[config.mk]
export PLATFORM = asap7
export DESIGN_NAME = axis_chan_fifo_flat
export DESIGN_NICKNAME = d
export VERILOG_FILES = /design/src/rtl/axis_fifo_pkg.sv /design/src/rtl/axis_if.sv /design/src/rtl/axis_fifo_lane.sv /design/src/rtl/axis_chan_fifo.sv /design/src/flat_wrapper.sv
export SDC_FILE = /design/constraint.sdc
export NUM_CORES = 1
export LEC_CHECK = 0
export ABC_AREA = 1
export BUFFER_PORTS_ARGS = -buffer_cell BUFx2_ASAP7_75t_R
export CAP_MARGIN = 40
export CORE_MARGIN = 0.75
export CORE_UTILIZATION = 60
export CORNER = BC
export CTS_CLUSTER_SIZE = 20
export DETAILED_ROUTE_END_ITERATION = 6
export GPL_ROUTABILITY_DRIVEN = 0
export PLACE_DENSITY_LB_ADDON = 0.2
export SETUP_SLACK_MARGIN = 40.0
export SLEW_MARGIN = 10
export SYNTH_ARGS = -nofsm -noshare
export SYNTH_HDL_FRONTEND = slang
export SYNTH_SLANG_ARGS = --single-unit
[constraint.sdc]
# times in ps, capacitances in fF
create_clock -name clk -period 240 [get_ports clk]
set_input_delay 12 -clock clk [delete_from_list [all_inputs] [get_ports clk]]
set_output_delay 12 -clock clk [all_outputs]
set_load 1 [all_outputs]
[src/rtl/axis_fifo_pkg.sv]
// Shared definitions for the per-lane AXI-Stream FIFO: width helpers and the
// lane payload layout. The payload struct depends on module parameters, so it
// is provided as a struct-building macro that each user expands with its own
// widths. Payload field order is tdata, tstrb, tkeep, tlast, tid, tdest, tuser.
package axis_fifo_pkg;

    // Occupancy counter width: must represent 0..depth inclusive.
    function automatic int level_width(input int depth);
        return $clog2(depth) + 1;
    endfunction

    // Total bits of one stored beat (all payload and sideband fields).
    function automatic int payload_width(input int dw, input int iw, input int dsw, input int uw);
        return dw + 2 * (dw / 8) + 1 + iw + dsw + uw;
    endfunction

endpackage

`ifndef AXIS_FIFO_PAYLOAD_T
`define AXIS_FIFO_PAYLOAD_T(DW, IW, DSW, UW) \
    struct packed { \
        logic [(DW)-1:0]   tdata; \
        logic [(DW)/8-1:0] tstrb; \
        logic [(DW)/8-1:0] tkeep; \
        logic              tlast; \
        logic [(IW)-1:0]   tid; \
        logic [(DSW)-1:0]  tdest; \
        logic [(UW)-1:0]   tuser; \
    }
`endif

[src/rtl/axis_if.sv]
// Multi-lane AXI-Stream bundle. Every signal is a flat vector with lane k in
// slice k of the per-lane width.
interface axis #(
    parameter int CHANNEL    = 1,
    parameter int DATA_WIDTH = 32,
    parameter int ID_WIDTH   = 1,
    parameter int DEST_WIDTH = 1,
    parameter int USER_WIDTH = 1
);
    localparam int SW = DATA_WIDTH / 8;

    logic [CHANNEL-1:0]            tvalid;
    logic [CHANNEL-1:0]            tready;
    logic [CHANNEL*DATA_WIDTH-1:0] tdata;
    logic [CHANNEL*SW-1:0]         tstrb;
    logic [CHANNEL*SW-1:0]         tkeep;
    logic [CHANNEL-1:0]            tlast;
    logic [CHANNEL*ID_WIDTH-1:0]   tid;
    logic [CHANNEL*DEST_WIDTH-1:0] tdest;
    logic [CHANNEL*USER_WIDTH-1:0] tuser;

    modport master (
        output tvalid, tdata, tstrb, tkeep, tlast, tid, tdest, tuser,
        input  tready
    );

    modport slave (
        input  tvalid, tdata, tstrb, tkeep, tlast, tid, tdest, tuser,
        output tready
    );
endinterface

[src/rtl/axis_fifo_lane.sv]
// One first-word-fall-through FIFO lane. Storage is an array read through a
// registered port addressed by the next read pointer, with a write-forward
// path so a beat written into an empty (or emptying) FIFO appears one cycle
// later. Optional packet mode (macro AXIS_CHAN_FIFO_PKT_MODE_EN) holds output
// valid until a complete packet is stored, or the lane is full.
module axis_fifo_lane
    import axis_fifo_pkg::*;
#(
    parameter int DATA_WIDTH = 32,
    parameter int ID_WIDTH   = 1,
    parameter int DEST_WIDTH = 1,
    parameter int USER_WIDTH = 1,
    parameter int DEPTH      = 16,
    localparam int PW = payload_width(DATA_WIDTH, ID_WIDTH, DEST_WIDTH, USER_WIDTH),
    localparam int LW = level_width(DEPTH)
) (
    input  logic          clk,
    input  logic          rst,
    input  logic          s_tvalid,
    output logic          s_tready,
    input  logic [PW-1:0] s_data,
    output logic          m_tvalid,
    input  logic          m_tready,
    output logic [PW-1:0] m_data,
    output logic [LW-1:0] level
);
    localparam int AW = $clog2(DEPTH);

    logic [PW-1:0] mem [DEPTH];
    logic [AW-1:0] wr_ptr_reg, rd_ptr_reg, rd_ptr_next;
    logic [LW-1:0] level_reg, level_next;
    logic          ready_reg;
    logic [PW-1:0] out_reg;
    logic          push, pop;

    assign push     = s_tvalid & ready_reg;
    assign pop      = m_tvalid & m_tready;
    assign s_tready = ready_reg;
    assign m_data   = out_reg;
    assign level    = level_reg;

    // Next read address and next occupancy from this cycle's handshakes.
    always_comb begin
        rd_ptr_next = rd_ptr_reg;
        level_next  = level_reg;
        if (pop)
            rd_ptr_next = rd_ptr_reg + AW'(1);
        if (push && !pop)
            level_next = level_reg + LW'(1);
        else if (pop && !push)
            level_next = level_reg - LW'(1);
    end

    // Pointers, occupancy and the registered input-ready flag.
    always_ff @(posedge clk or posedge rst) begin
        if (rst) begin
            wr_ptr_reg <= '0;
            rd_ptr_reg <= '0;
            level_reg  <= '0;
            ready_reg  <= 1'b0;
        end else begin
            if (push)
                wr_ptr_reg <= wr_ptr_reg + AW'(1);
            rd_ptr_reg <= rd_ptr_next;
            level_reg  <= level_next;
            ready_reg  <= (level_next < LW'(DEPTH));
        end
    end

    // Storage write and registered head read; forward the incoming beat when
    // it lands exactly on the entry that becomes the new head.
    always_ff @(posedge clk) begin
        if (push)
            mem[wr_ptr_reg] <= s_data;
        if (push && (wr_ptr_reg == rd_ptr_next))
            out_reg <= s_data;
        else
            out_reg <= mem[rd_ptr_next];
    end

`ifdef AXIS_CHAN_FIFO_PKT_MODE_EN
    typedef `AXIS_FIFO_PAYLOAD_T(DATA_WIDTH, ID_WIDTH, DEST_WIDTH, USER_WIDTH) payload_t;

    payload_t      s_view, m_view;
    logic [LW-1:0] pkt_cnt_reg;

    assign s_view = s_data;
    assign m_view = out_reg;

    // Count complete packets held; a full lane releases beats regardless so
    // packets longer than the FIFO still drain.
    assign m_tvalid = (level_reg != '0) &&
                      ((pkt_cnt_reg != '0) || (level_reg == LW'(DEPTH)));

    // Packet counter: +1 on pushing a tlast beat, -1 on popping one.
    always_ff @(posedge clk or posedge rst) begin
        if (rst)
            pkt_cnt_reg <= '0;
        else if ((push && s_view.tlast) && !(pop && m_view.tlast))
            pkt_cnt_reg <= pkt_cnt_reg + LW'(1);
        else if (!(push && s_view.tlast) && (pop && m_view.tlast))
            pkt_cnt_reg <= pkt_cnt_reg - LW'(1);
    end
`else
    assign m_tvalid = (level_reg != '0);
`endif

endmodule

[src/rtl/axis_chan_fifo.sv]
// CHANNEL independent AXI-Stream FIFOs behind one multi-lane interface pair.
// Each lane is a separate axis_fifo_lane, so back-pressure never couples
// lanes. Optional packet mode is selected with macro AXIS_CHAN_FIFO_PKT_MODE_EN.
module axis_chan_fifo
    import axis_fifo_pkg::*;
#(
    parameter int CHANNEL    = 1,
    parameter int DATA_WIDTH = 32,
    parameter int ID_WIDTH   = 1,
    parameter int DEST_WIDTH = 1,
    parameter int USER_WIDTH = 1,
    parameter int DEPTH      = 16,
    localparam int LW = level_width(DEPTH)
) (
    input  logic                  clk,
    input  logic                  rst,
    axis.slave                    s_axis,
    axis.master                   m_axis,
    output logic [CHANNEL*LW-1:0] level
);
    localparam int SW = DATA_WIDTH / 8;

    typedef `AXIS_FIFO_PAYLOAD_T(DATA_WIDTH, ID_WIDTH, DEST_WIDTH, USER_WIDTH) payload_t;

    for (genvar gi = 0; gi < CHANNEL; gi++) begin : g_lane
        payload_t s_pl, m_pl;

        assign s_pl.tdata = s_axis.tdata[gi*DATA_WIDTH +: DATA_WIDTH];
        assign s_pl.tstrb = s_axis.tstrb[gi*SW +: SW];
        assign s_pl.tkeep = s_axis.tkeep[gi*SW +: SW];
        assign s_pl.tlast = s_axis.tlast[gi];
        assign s_pl.tid   = s_axis.tid[gi*ID_WIDTH +: ID_WIDTH];
        assign s_pl.tdest = s_axis.tdest[gi*DEST_WIDTH +: DEST_WIDTH];
        assign s_pl.tuser = s_axis.tuser[gi*USER_WIDTH +: USER_WIDTH];

        axis_fifo_lane #(
            .DATA_WIDTH (DATA_WIDTH),
            .ID_WIDTH   (ID_WIDTH),
            .DEST_WIDTH (DEST_WIDTH),
            .USER_WIDTH (USER_WIDTH),
            .DEPTH      (DEPTH)
        ) u_lane (
            .clk      (clk),
            .rst      (rst),
            .s_tvalid (s_axis.tvalid[gi]),
            .s_tready (s_axis.tready[gi]),
            .s_data   (s_pl),
            .m_tvalid (m_axis.tvalid[gi]),
            .m_tready (m_axis.tready[gi]),
            .m_data   (m_pl),
            .level    (level[gi*LW +: LW])
        );

        assign m_axis.tdata[gi*DATA_WIDTH +: DATA_WIDTH] = m_pl.tdata;
        assign m_axis.tstrb[gi*SW +: SW]                 = m_pl.tstrb;
        assign m_axis.tkeep[gi*SW +: SW]                 = m_pl.tkeep;
        assign m_axis.tlast[gi]                          = m_pl.tlast;
        assign m_axis.tid[gi*ID_WIDTH +: ID_WIDTH]       = m_pl.tid;
        assign m_axis.tdest[gi*DEST_WIDTH +: DEST_WIDTH] = m_pl.tdest;
        assign m_axis.tuser[gi*USER_WIDTH +: USER_WIDTH] = m_pl.tuser;
    end

endmodule
[src/flat_wrapper.sv]
// flat-port wrapper written by rule: the top's interface ports become plain ports
module axis_chan_fifo_flat import axis_fifo_pkg::*;
#(
    parameter int CHANNEL    = 1,
    parameter int DATA_WIDTH = 32,
    parameter int ID_WIDTH   = 1,
    parameter int DEST_WIDTH = 1,
    parameter int USER_WIDTH = 1,
    parameter int DEPTH      = 16,
    localparam int LW = level_width(DEPTH)
)
  (clk, rst, level, s_axis_tvalid, s_axis_tdata, s_axis_tstrb, s_axis_tkeep, s_axis_tlast, s_axis_tid, s_axis_tdest, s_axis_tuser, s_axis_tready, m_axis_tvalid, m_axis_tdata, m_axis_tstrb, m_axis_tkeep, m_axis_tlast, m_axis_tid, m_axis_tdest, m_axis_tuser, m_axis_tready);
  axis #(.CHANNEL(CHANNEL), .DATA_WIDTH(DATA_WIDTH), .ID_WIDTH(ID_WIDTH), .DEST_WIDTH(DEST_WIDTH), .USER_WIDTH(USER_WIDTH)) s_axis_i ();
  axis #(.CHANNEL(CHANNEL), .DATA_WIDTH(DATA_WIDTH), .ID_WIDTH(ID_WIDTH), .DEST_WIDTH(DEST_WIDTH), .USER_WIDTH(USER_WIDTH)) m_axis_i ();
  input  logic clk;
  input  logic rst;
  output logic [CHANNEL*LW-1:0] level;
  input wire logic [$bits(s_axis_i.tvalid)-1:0] s_axis_tvalid;
  input wire logic [$bits(s_axis_i.tdata)-1:0] s_axis_tdata;
  input wire logic [$bits(s_axis_i.tstrb)-1:0] s_axis_tstrb;
  input wire logic [$bits(s_axis_i.tkeep)-1:0] s_axis_tkeep;
  input wire logic [$bits(s_axis_i.tlast)-1:0] s_axis_tlast;
  input wire logic [$bits(s_axis_i.tid)-1:0] s_axis_tid;
  input wire logic [$bits(s_axis_i.tdest)-1:0] s_axis_tdest;
  input wire logic [$bits(s_axis_i.tuser)-1:0] s_axis_tuser;
  output wire logic [$bits(s_axis_i.tready)-1:0] s_axis_tready;
  output wire logic [$bits(m_axis_i.tvalid)-1:0] m_axis_tvalid;
  output wire logic [$bits(m_axis_i.tdata)-1:0] m_axis_tdata;
  output wire logic [$bits(m_axis_i.tstrb)-1:0] m_axis_tstrb;
  output wire logic [$bits(m_axis_i.tkeep)-1:0] m_axis_tkeep;
  output wire logic [$bits(m_axis_i.tlast)-1:0] m_axis_tlast;
  output wire logic [$bits(m_axis_i.tid)-1:0] m_axis_tid;
  output wire logic [$bits(m_axis_i.tdest)-1:0] m_axis_tdest;
  output wire logic [$bits(m_axis_i.tuser)-1:0] m_axis_tuser;
  input wire logic [$bits(m_axis_i.tready)-1:0] m_axis_tready;
  assign s_axis_i.tvalid = s_axis_tvalid;
  assign s_axis_i.tdata = s_axis_tdata;
  assign s_axis_i.tstrb = s_axis_tstrb;
  assign s_axis_i.tkeep = s_axis_tkeep;
  assign s_axis_i.tlast = s_axis_tlast;
  assign s_axis_i.tid = s_axis_tid;
  assign s_axis_i.tdest = s_axis_tdest;
  assign s_axis_i.tuser = s_axis_tuser;
  assign s_axis_tready = s_axis_i.tready;
  assign m_axis_tvalid = m_axis_i.tvalid;
  assign m_axis_tdata = m_axis_i.tdata;
  assign m_axis_tstrb = m_axis_i.tstrb;
  assign m_axis_tkeep = m_axis_i.tkeep;
  assign m_axis_tlast = m_axis_i.tlast;
  assign m_axis_tid = m_axis_i.tid;
  assign m_axis_tdest = m_axis_i.tdest;
  assign m_axis_tuser = m_axis_i.tuser;
  assign m_axis_i.tready = m_axis_tready;
  axis_chan_fifo #(.CHANNEL(CHANNEL), .DATA_WIDTH(DATA_WIDTH), .ID_WIDTH(ID_WIDTH), .DEST_WIDTH(DEST_WIDTH), .USER_WIDTH(USER_WIDTH), .DEPTH(DEPTH)) u_core (.clk(clk), .rst(rst), .s_axis(s_axis_i), .m_axis(m_axis_i), .level(level));
endmodule
Yosys cells after proc, flatten, opt, wreduce, memory -nomap -nowiden
Memory sizes are Yosys's and may differ from the RTL's. A register that Yosys moved wholly into a read port is not among the register bits. Cells that the tools add are included.

Bits in read-only memories: 0. Memory bits (writable): 704. Memories kept: 1. Bits in latches: 0. Bits of input ports: 48. Flip-flop bits (word level): 14. Output and inout bits: 51.

Multipliers: 0. Mux-type cells: 5. Equal/unequal tests: 0. Reductions and logical operators: 5. Bitwise operators: 2. Divide/modulo/power cells: 0. Shifts and indexed selects: 0. Order comparisons: 1. Add/subtract/negate cells: 4.

Memories: u_core.g_lane[0].u_lane.mem (depth 16, bits a word 44, rd ports 1, clocked after memory_dff 1, write ports 1, RTL line axis_fifo_lane.sv:29) `logic [PW-1:0] mem [DEPTH];`.

Operators by type and width (number): 5-bit two-way mux (2); 4-bit by 1-bit adder with 4-bit output, second input constant (2); 5-bit by 1-bit adder with 5-bit output, second input constant (1); 5-bit less-than comparator, second input constant (1); 5-bit nonzero test (1); 5-bit by 1-bit subtractor with 5-bit output, second input constant (1); 4-bit two-way mux (1); 1-bit AND (2); 1-bit logical AND (2); 1-bit zero test (2); 1-bit two-way mux (2).

Longest topological paths before layout
Word-level depth: 6. Gate-level depth with buffers: 10.

Least setup slack after synthesis
OpenSTA, ideal clock, no wires.

Path type: flip-flop to flip-flop. Start point: reg u_core.g_lane[0].u_lane.level_reg[0]. End point: reg u_core.g_lane[0].u_lane.level_reg[0]. Slack: 33.6 ps. Period minus slack after synthesis: 206.4 ps. Data arrival time: 191.7 ps. Cell stages (with the launch flop): 7. Buffers on the path: 0. Cell sequence: DFFASRHQNx1 > NAND2x1 > NOR2x1 > AOI21x1 > NAND2x1 > NAND2x1 > XOR2x2.

Longest elaborated chain between the ends: 5. Elaborated cells on any way between the ends: 9. Classes of those cells: 2 x add/sub; 2 x mux; 1 x bitwise; 4 x reduce/logical.

Ends and longest elaborated chain: start, declared (RTL line axis_fifo_lane.sv:31) `logic [LW-1:0] level_reg, level_next;`; start signal, assigned (RTL line axis_fifo_lane.sv:65) `level_reg <= level_next;`; parallel branches: the longest is 4 deep, another holds 5-bit by 1-bit subtractor with 5-bit output; 5-bit two-way mux * (RTL line axis_fifo_lane.sv:48) `if (push && !pop)`.

Every way passes the cells marked *. A chain may end at the register's enable or synchronous reset.

==> results.ini <==
[detailed_routing]
wirelength_um=13200
vias=38072
ant_nets=0
drc=0
m4WireLength_um=1890
m2_length_um=4710
viasPerCell=8.33
route.m3.wl_um=6450
drtIter0Drc=724
drtPass1Iterations=4
maxUsedRoutingLayer=M7
wl_per_cell_um=2.89

[setup_path]
startpoint_type=register
r2r-end=u_core.g_lane[0].u_lane.mem[6][29]
r2r_cells=6
cp.arrival_ps=287
cp_max_fo=59
r2r-start=u_core.g_lane[0].u_lane.wr_ptr_reg[2]
rrSetupSlack_ps=-8
required_ps=228
critPathCaptureType=output port
crit_end=m_axis_tdata[15]
crit_type=reg2out

[floorplanning]
num_io_pins=99
fp.coreArea_um2=874
dieArea_um2=974
rows=109
start_util_pct=60.6
die_w_um=31.2
die_h_um=31.2

[placement]
placed_area_um2=536
io_buffers=98
place.detailed.hpwl_um=6700
pre_cts_slack_ps=11.4

[clock_network]
cts_tree=done
clock_sinks=722
cts_max_level=2
cts_max_path_buffers=3
cts_made_buffers=42
clock_latency_ps=79
path_clk_slew_ps=13
clockRootBuffer=BUFx8

[timing]
setup_violations=58
worstMarginPinSlew_ps=175
fin_skew_ps=12.2
finalHoldViolations=0
slew_headroom_pct=45.2
fin_hold_ws_ps=4.73
setup_slack_ps=-59.4
maxSlewViolCount=0
fin_crit_ps=299
rsz0062_at_grt=yes
clock.fmax_ghz=3.34
post-route-period-util_pct=125

[synth]
ys_ff_latch=722
ys_top_cells_by_area=DFFHQNx1 (39%), OAI21x1 (18%), NAND2x1 (12%), AO21x1 (9.6%), AOI21x1 (6.7%)
synth_adder_area_share_pct=0
synthCells=4145
yosys_warnings=1
avgSynthCellArea_um2=0.128
ys_seq_area_share_pct=40.0
synth-simple-area-share_pct=12.8
synth_cell_types=29
synth_compound_area_share_pct=38.2
synth_comb_area_leader=compound AO/OA/AOI/OAI gates
yosysTopAreaCellShare_pct=39.0
synth_xor_area_share_pct=0.333
synth_area_leader_cell=DFFHQNx1
synth_area_um2=530

[finish]
areaGrowthSynthToFinish_pct=11.5
final_common_cell=OAI21x1
layout.nets=4328
mostFrequentLayoutCells=OAI21x1 (797), DFFHQNx1 (704), NAND2x1 (649)
drive_above_1_share_pct=19.8
diodes=0
largest_reg_flops=704
final_area_um2=591

[grt]
overflow=0
grt_use_total_pct=14.5
grt_pass1_wl_um=17900
grt_pass1_vias=31983
grt_max_degree=101

[run_status]
violations=negative setup slack
outcome=finished, violations left

[run]
drv_cap=0

[power_and_ir_drop]
ir_drop_v=0.0166
leakage_nw=383
power.density_nw_per_um2=45900

[min_path]
hp-class=in2reg

[repair_timing]
action                                  CTS  global route
pin swaps                                17           114
cloned                                   12            51
setup buffers                            40            62
hold endpoints to repair                591             0
endpoints found under the setup margin  736           714
resized for setup                       110           224
hold buffers                             55             0
[per-layer routing]
metal  GRT usage, %  vias up
M7                0        -
M6                0        2
M1                -    13869
M5             1.32        5
M4             2.50      160
M3             29.5     2740
M2             37.1    21296
[cells in the mapped netlist]
library cell and count:
AO31x2 1, BUFx6f 9, BUFx12f 4, NOR3x1 1, BUFx3 51, TIEHIx1 1
AND2x2 5, INVx2 1, AND2x4 2, AND3x4 1, XOR2x2 11, NAND3x1 5
DFFHQNx1 708, NAND2x2 11, BUFx5 1, BUFx4f 3, BUFx4 1, DFFASRHQNx1 14
OA21x2 221, INVx4 1, AND3x1 1, AO21x1 580, OAI21x1 797, NOR2x2 1
AOI21x1 305, NAND2x1 716, NOR2x1 14, BUFx2 310, INVx1 369
[worst min-delay path by stage]
stage / slack [ps] / startpoint / cells past startpoint / endpoint
after floorplan: 16 / rst / 1 / u_core.g_lane[0].u_lane.level[0]
after global placement: 37 / rst / 2 / u_core.g_lane[0].u_lane.level[4]
after detailed placement: 37 / rst / 2 / u_core.g_lane[0].u_lane.s_tready
after CTS: 0.1 / s_axis_tdata[22] / 3 / u_core.g_lane[0].u_lane.mem[4][34]
after global routing: 2 / s_axis_tdata[22] / 3 / u_core.g_lane[0].u_lane.mem[3][34]
final: 5 / s_axis_tdata[22] / 3 / u_core.g_lane[0].u_lane.mem[3][34]
[power by group]
| part | switching, W | internal, W | leakage, nW |
|---|---|---|---|
| registers | 0.000964 | 0.00812 | 107 |
| logic | 0.00824 | 0.00644 | 261 |
| clock network | 0.00162 | 0.00172 | 14.7 |
| total | 0.0108 | 0.0163 | 383 |
[area by class of cell]
class,instances,area [µm²]
repair buffers,457,62.8
well taps,273,7.96
fillers,4371,284
clock buffers,61,14.9
tie cells,14,0.612
inverters,371,16.4
clock inverters,1,0.379
flip-flops and latches,722,212
multi-input cells,2672,276
[metrics by stage]
stage          TNS [ps]  total power, W  util [%]  std cells
2_1_floorplan         0          0.0207         -       4158
3_3_place_gp          0          0.0224      61.3       4289
3_5_place_dp          0          0.0225      61.3       4289
4_1_cts           -1998          0.0261      64.7       4458
5_1_grt           -2646          0.0278      67.6       4571
6_report          -2319          0.0271      67.6       4571
[worst max-delay path, stage by stage, from the launching register on]
cell	delay (ps)
DFFHQNx3	50
INVx3	16
BUFx24	25
AO21x1	28
AO21x1	18
NAND2x1	9
NAND2x1	8
NAND2x1	14
BUFx2	16
[cell families after synthesis]
kind of cell | Yosys count
and+or+nand+nor | 757
buffers and inverters | 750
xor gates and xnor gates | 11
DFF | 722
AOI/OAI and AO/OA | 1904
other | 1
Power figures use the tool's default switching activity.
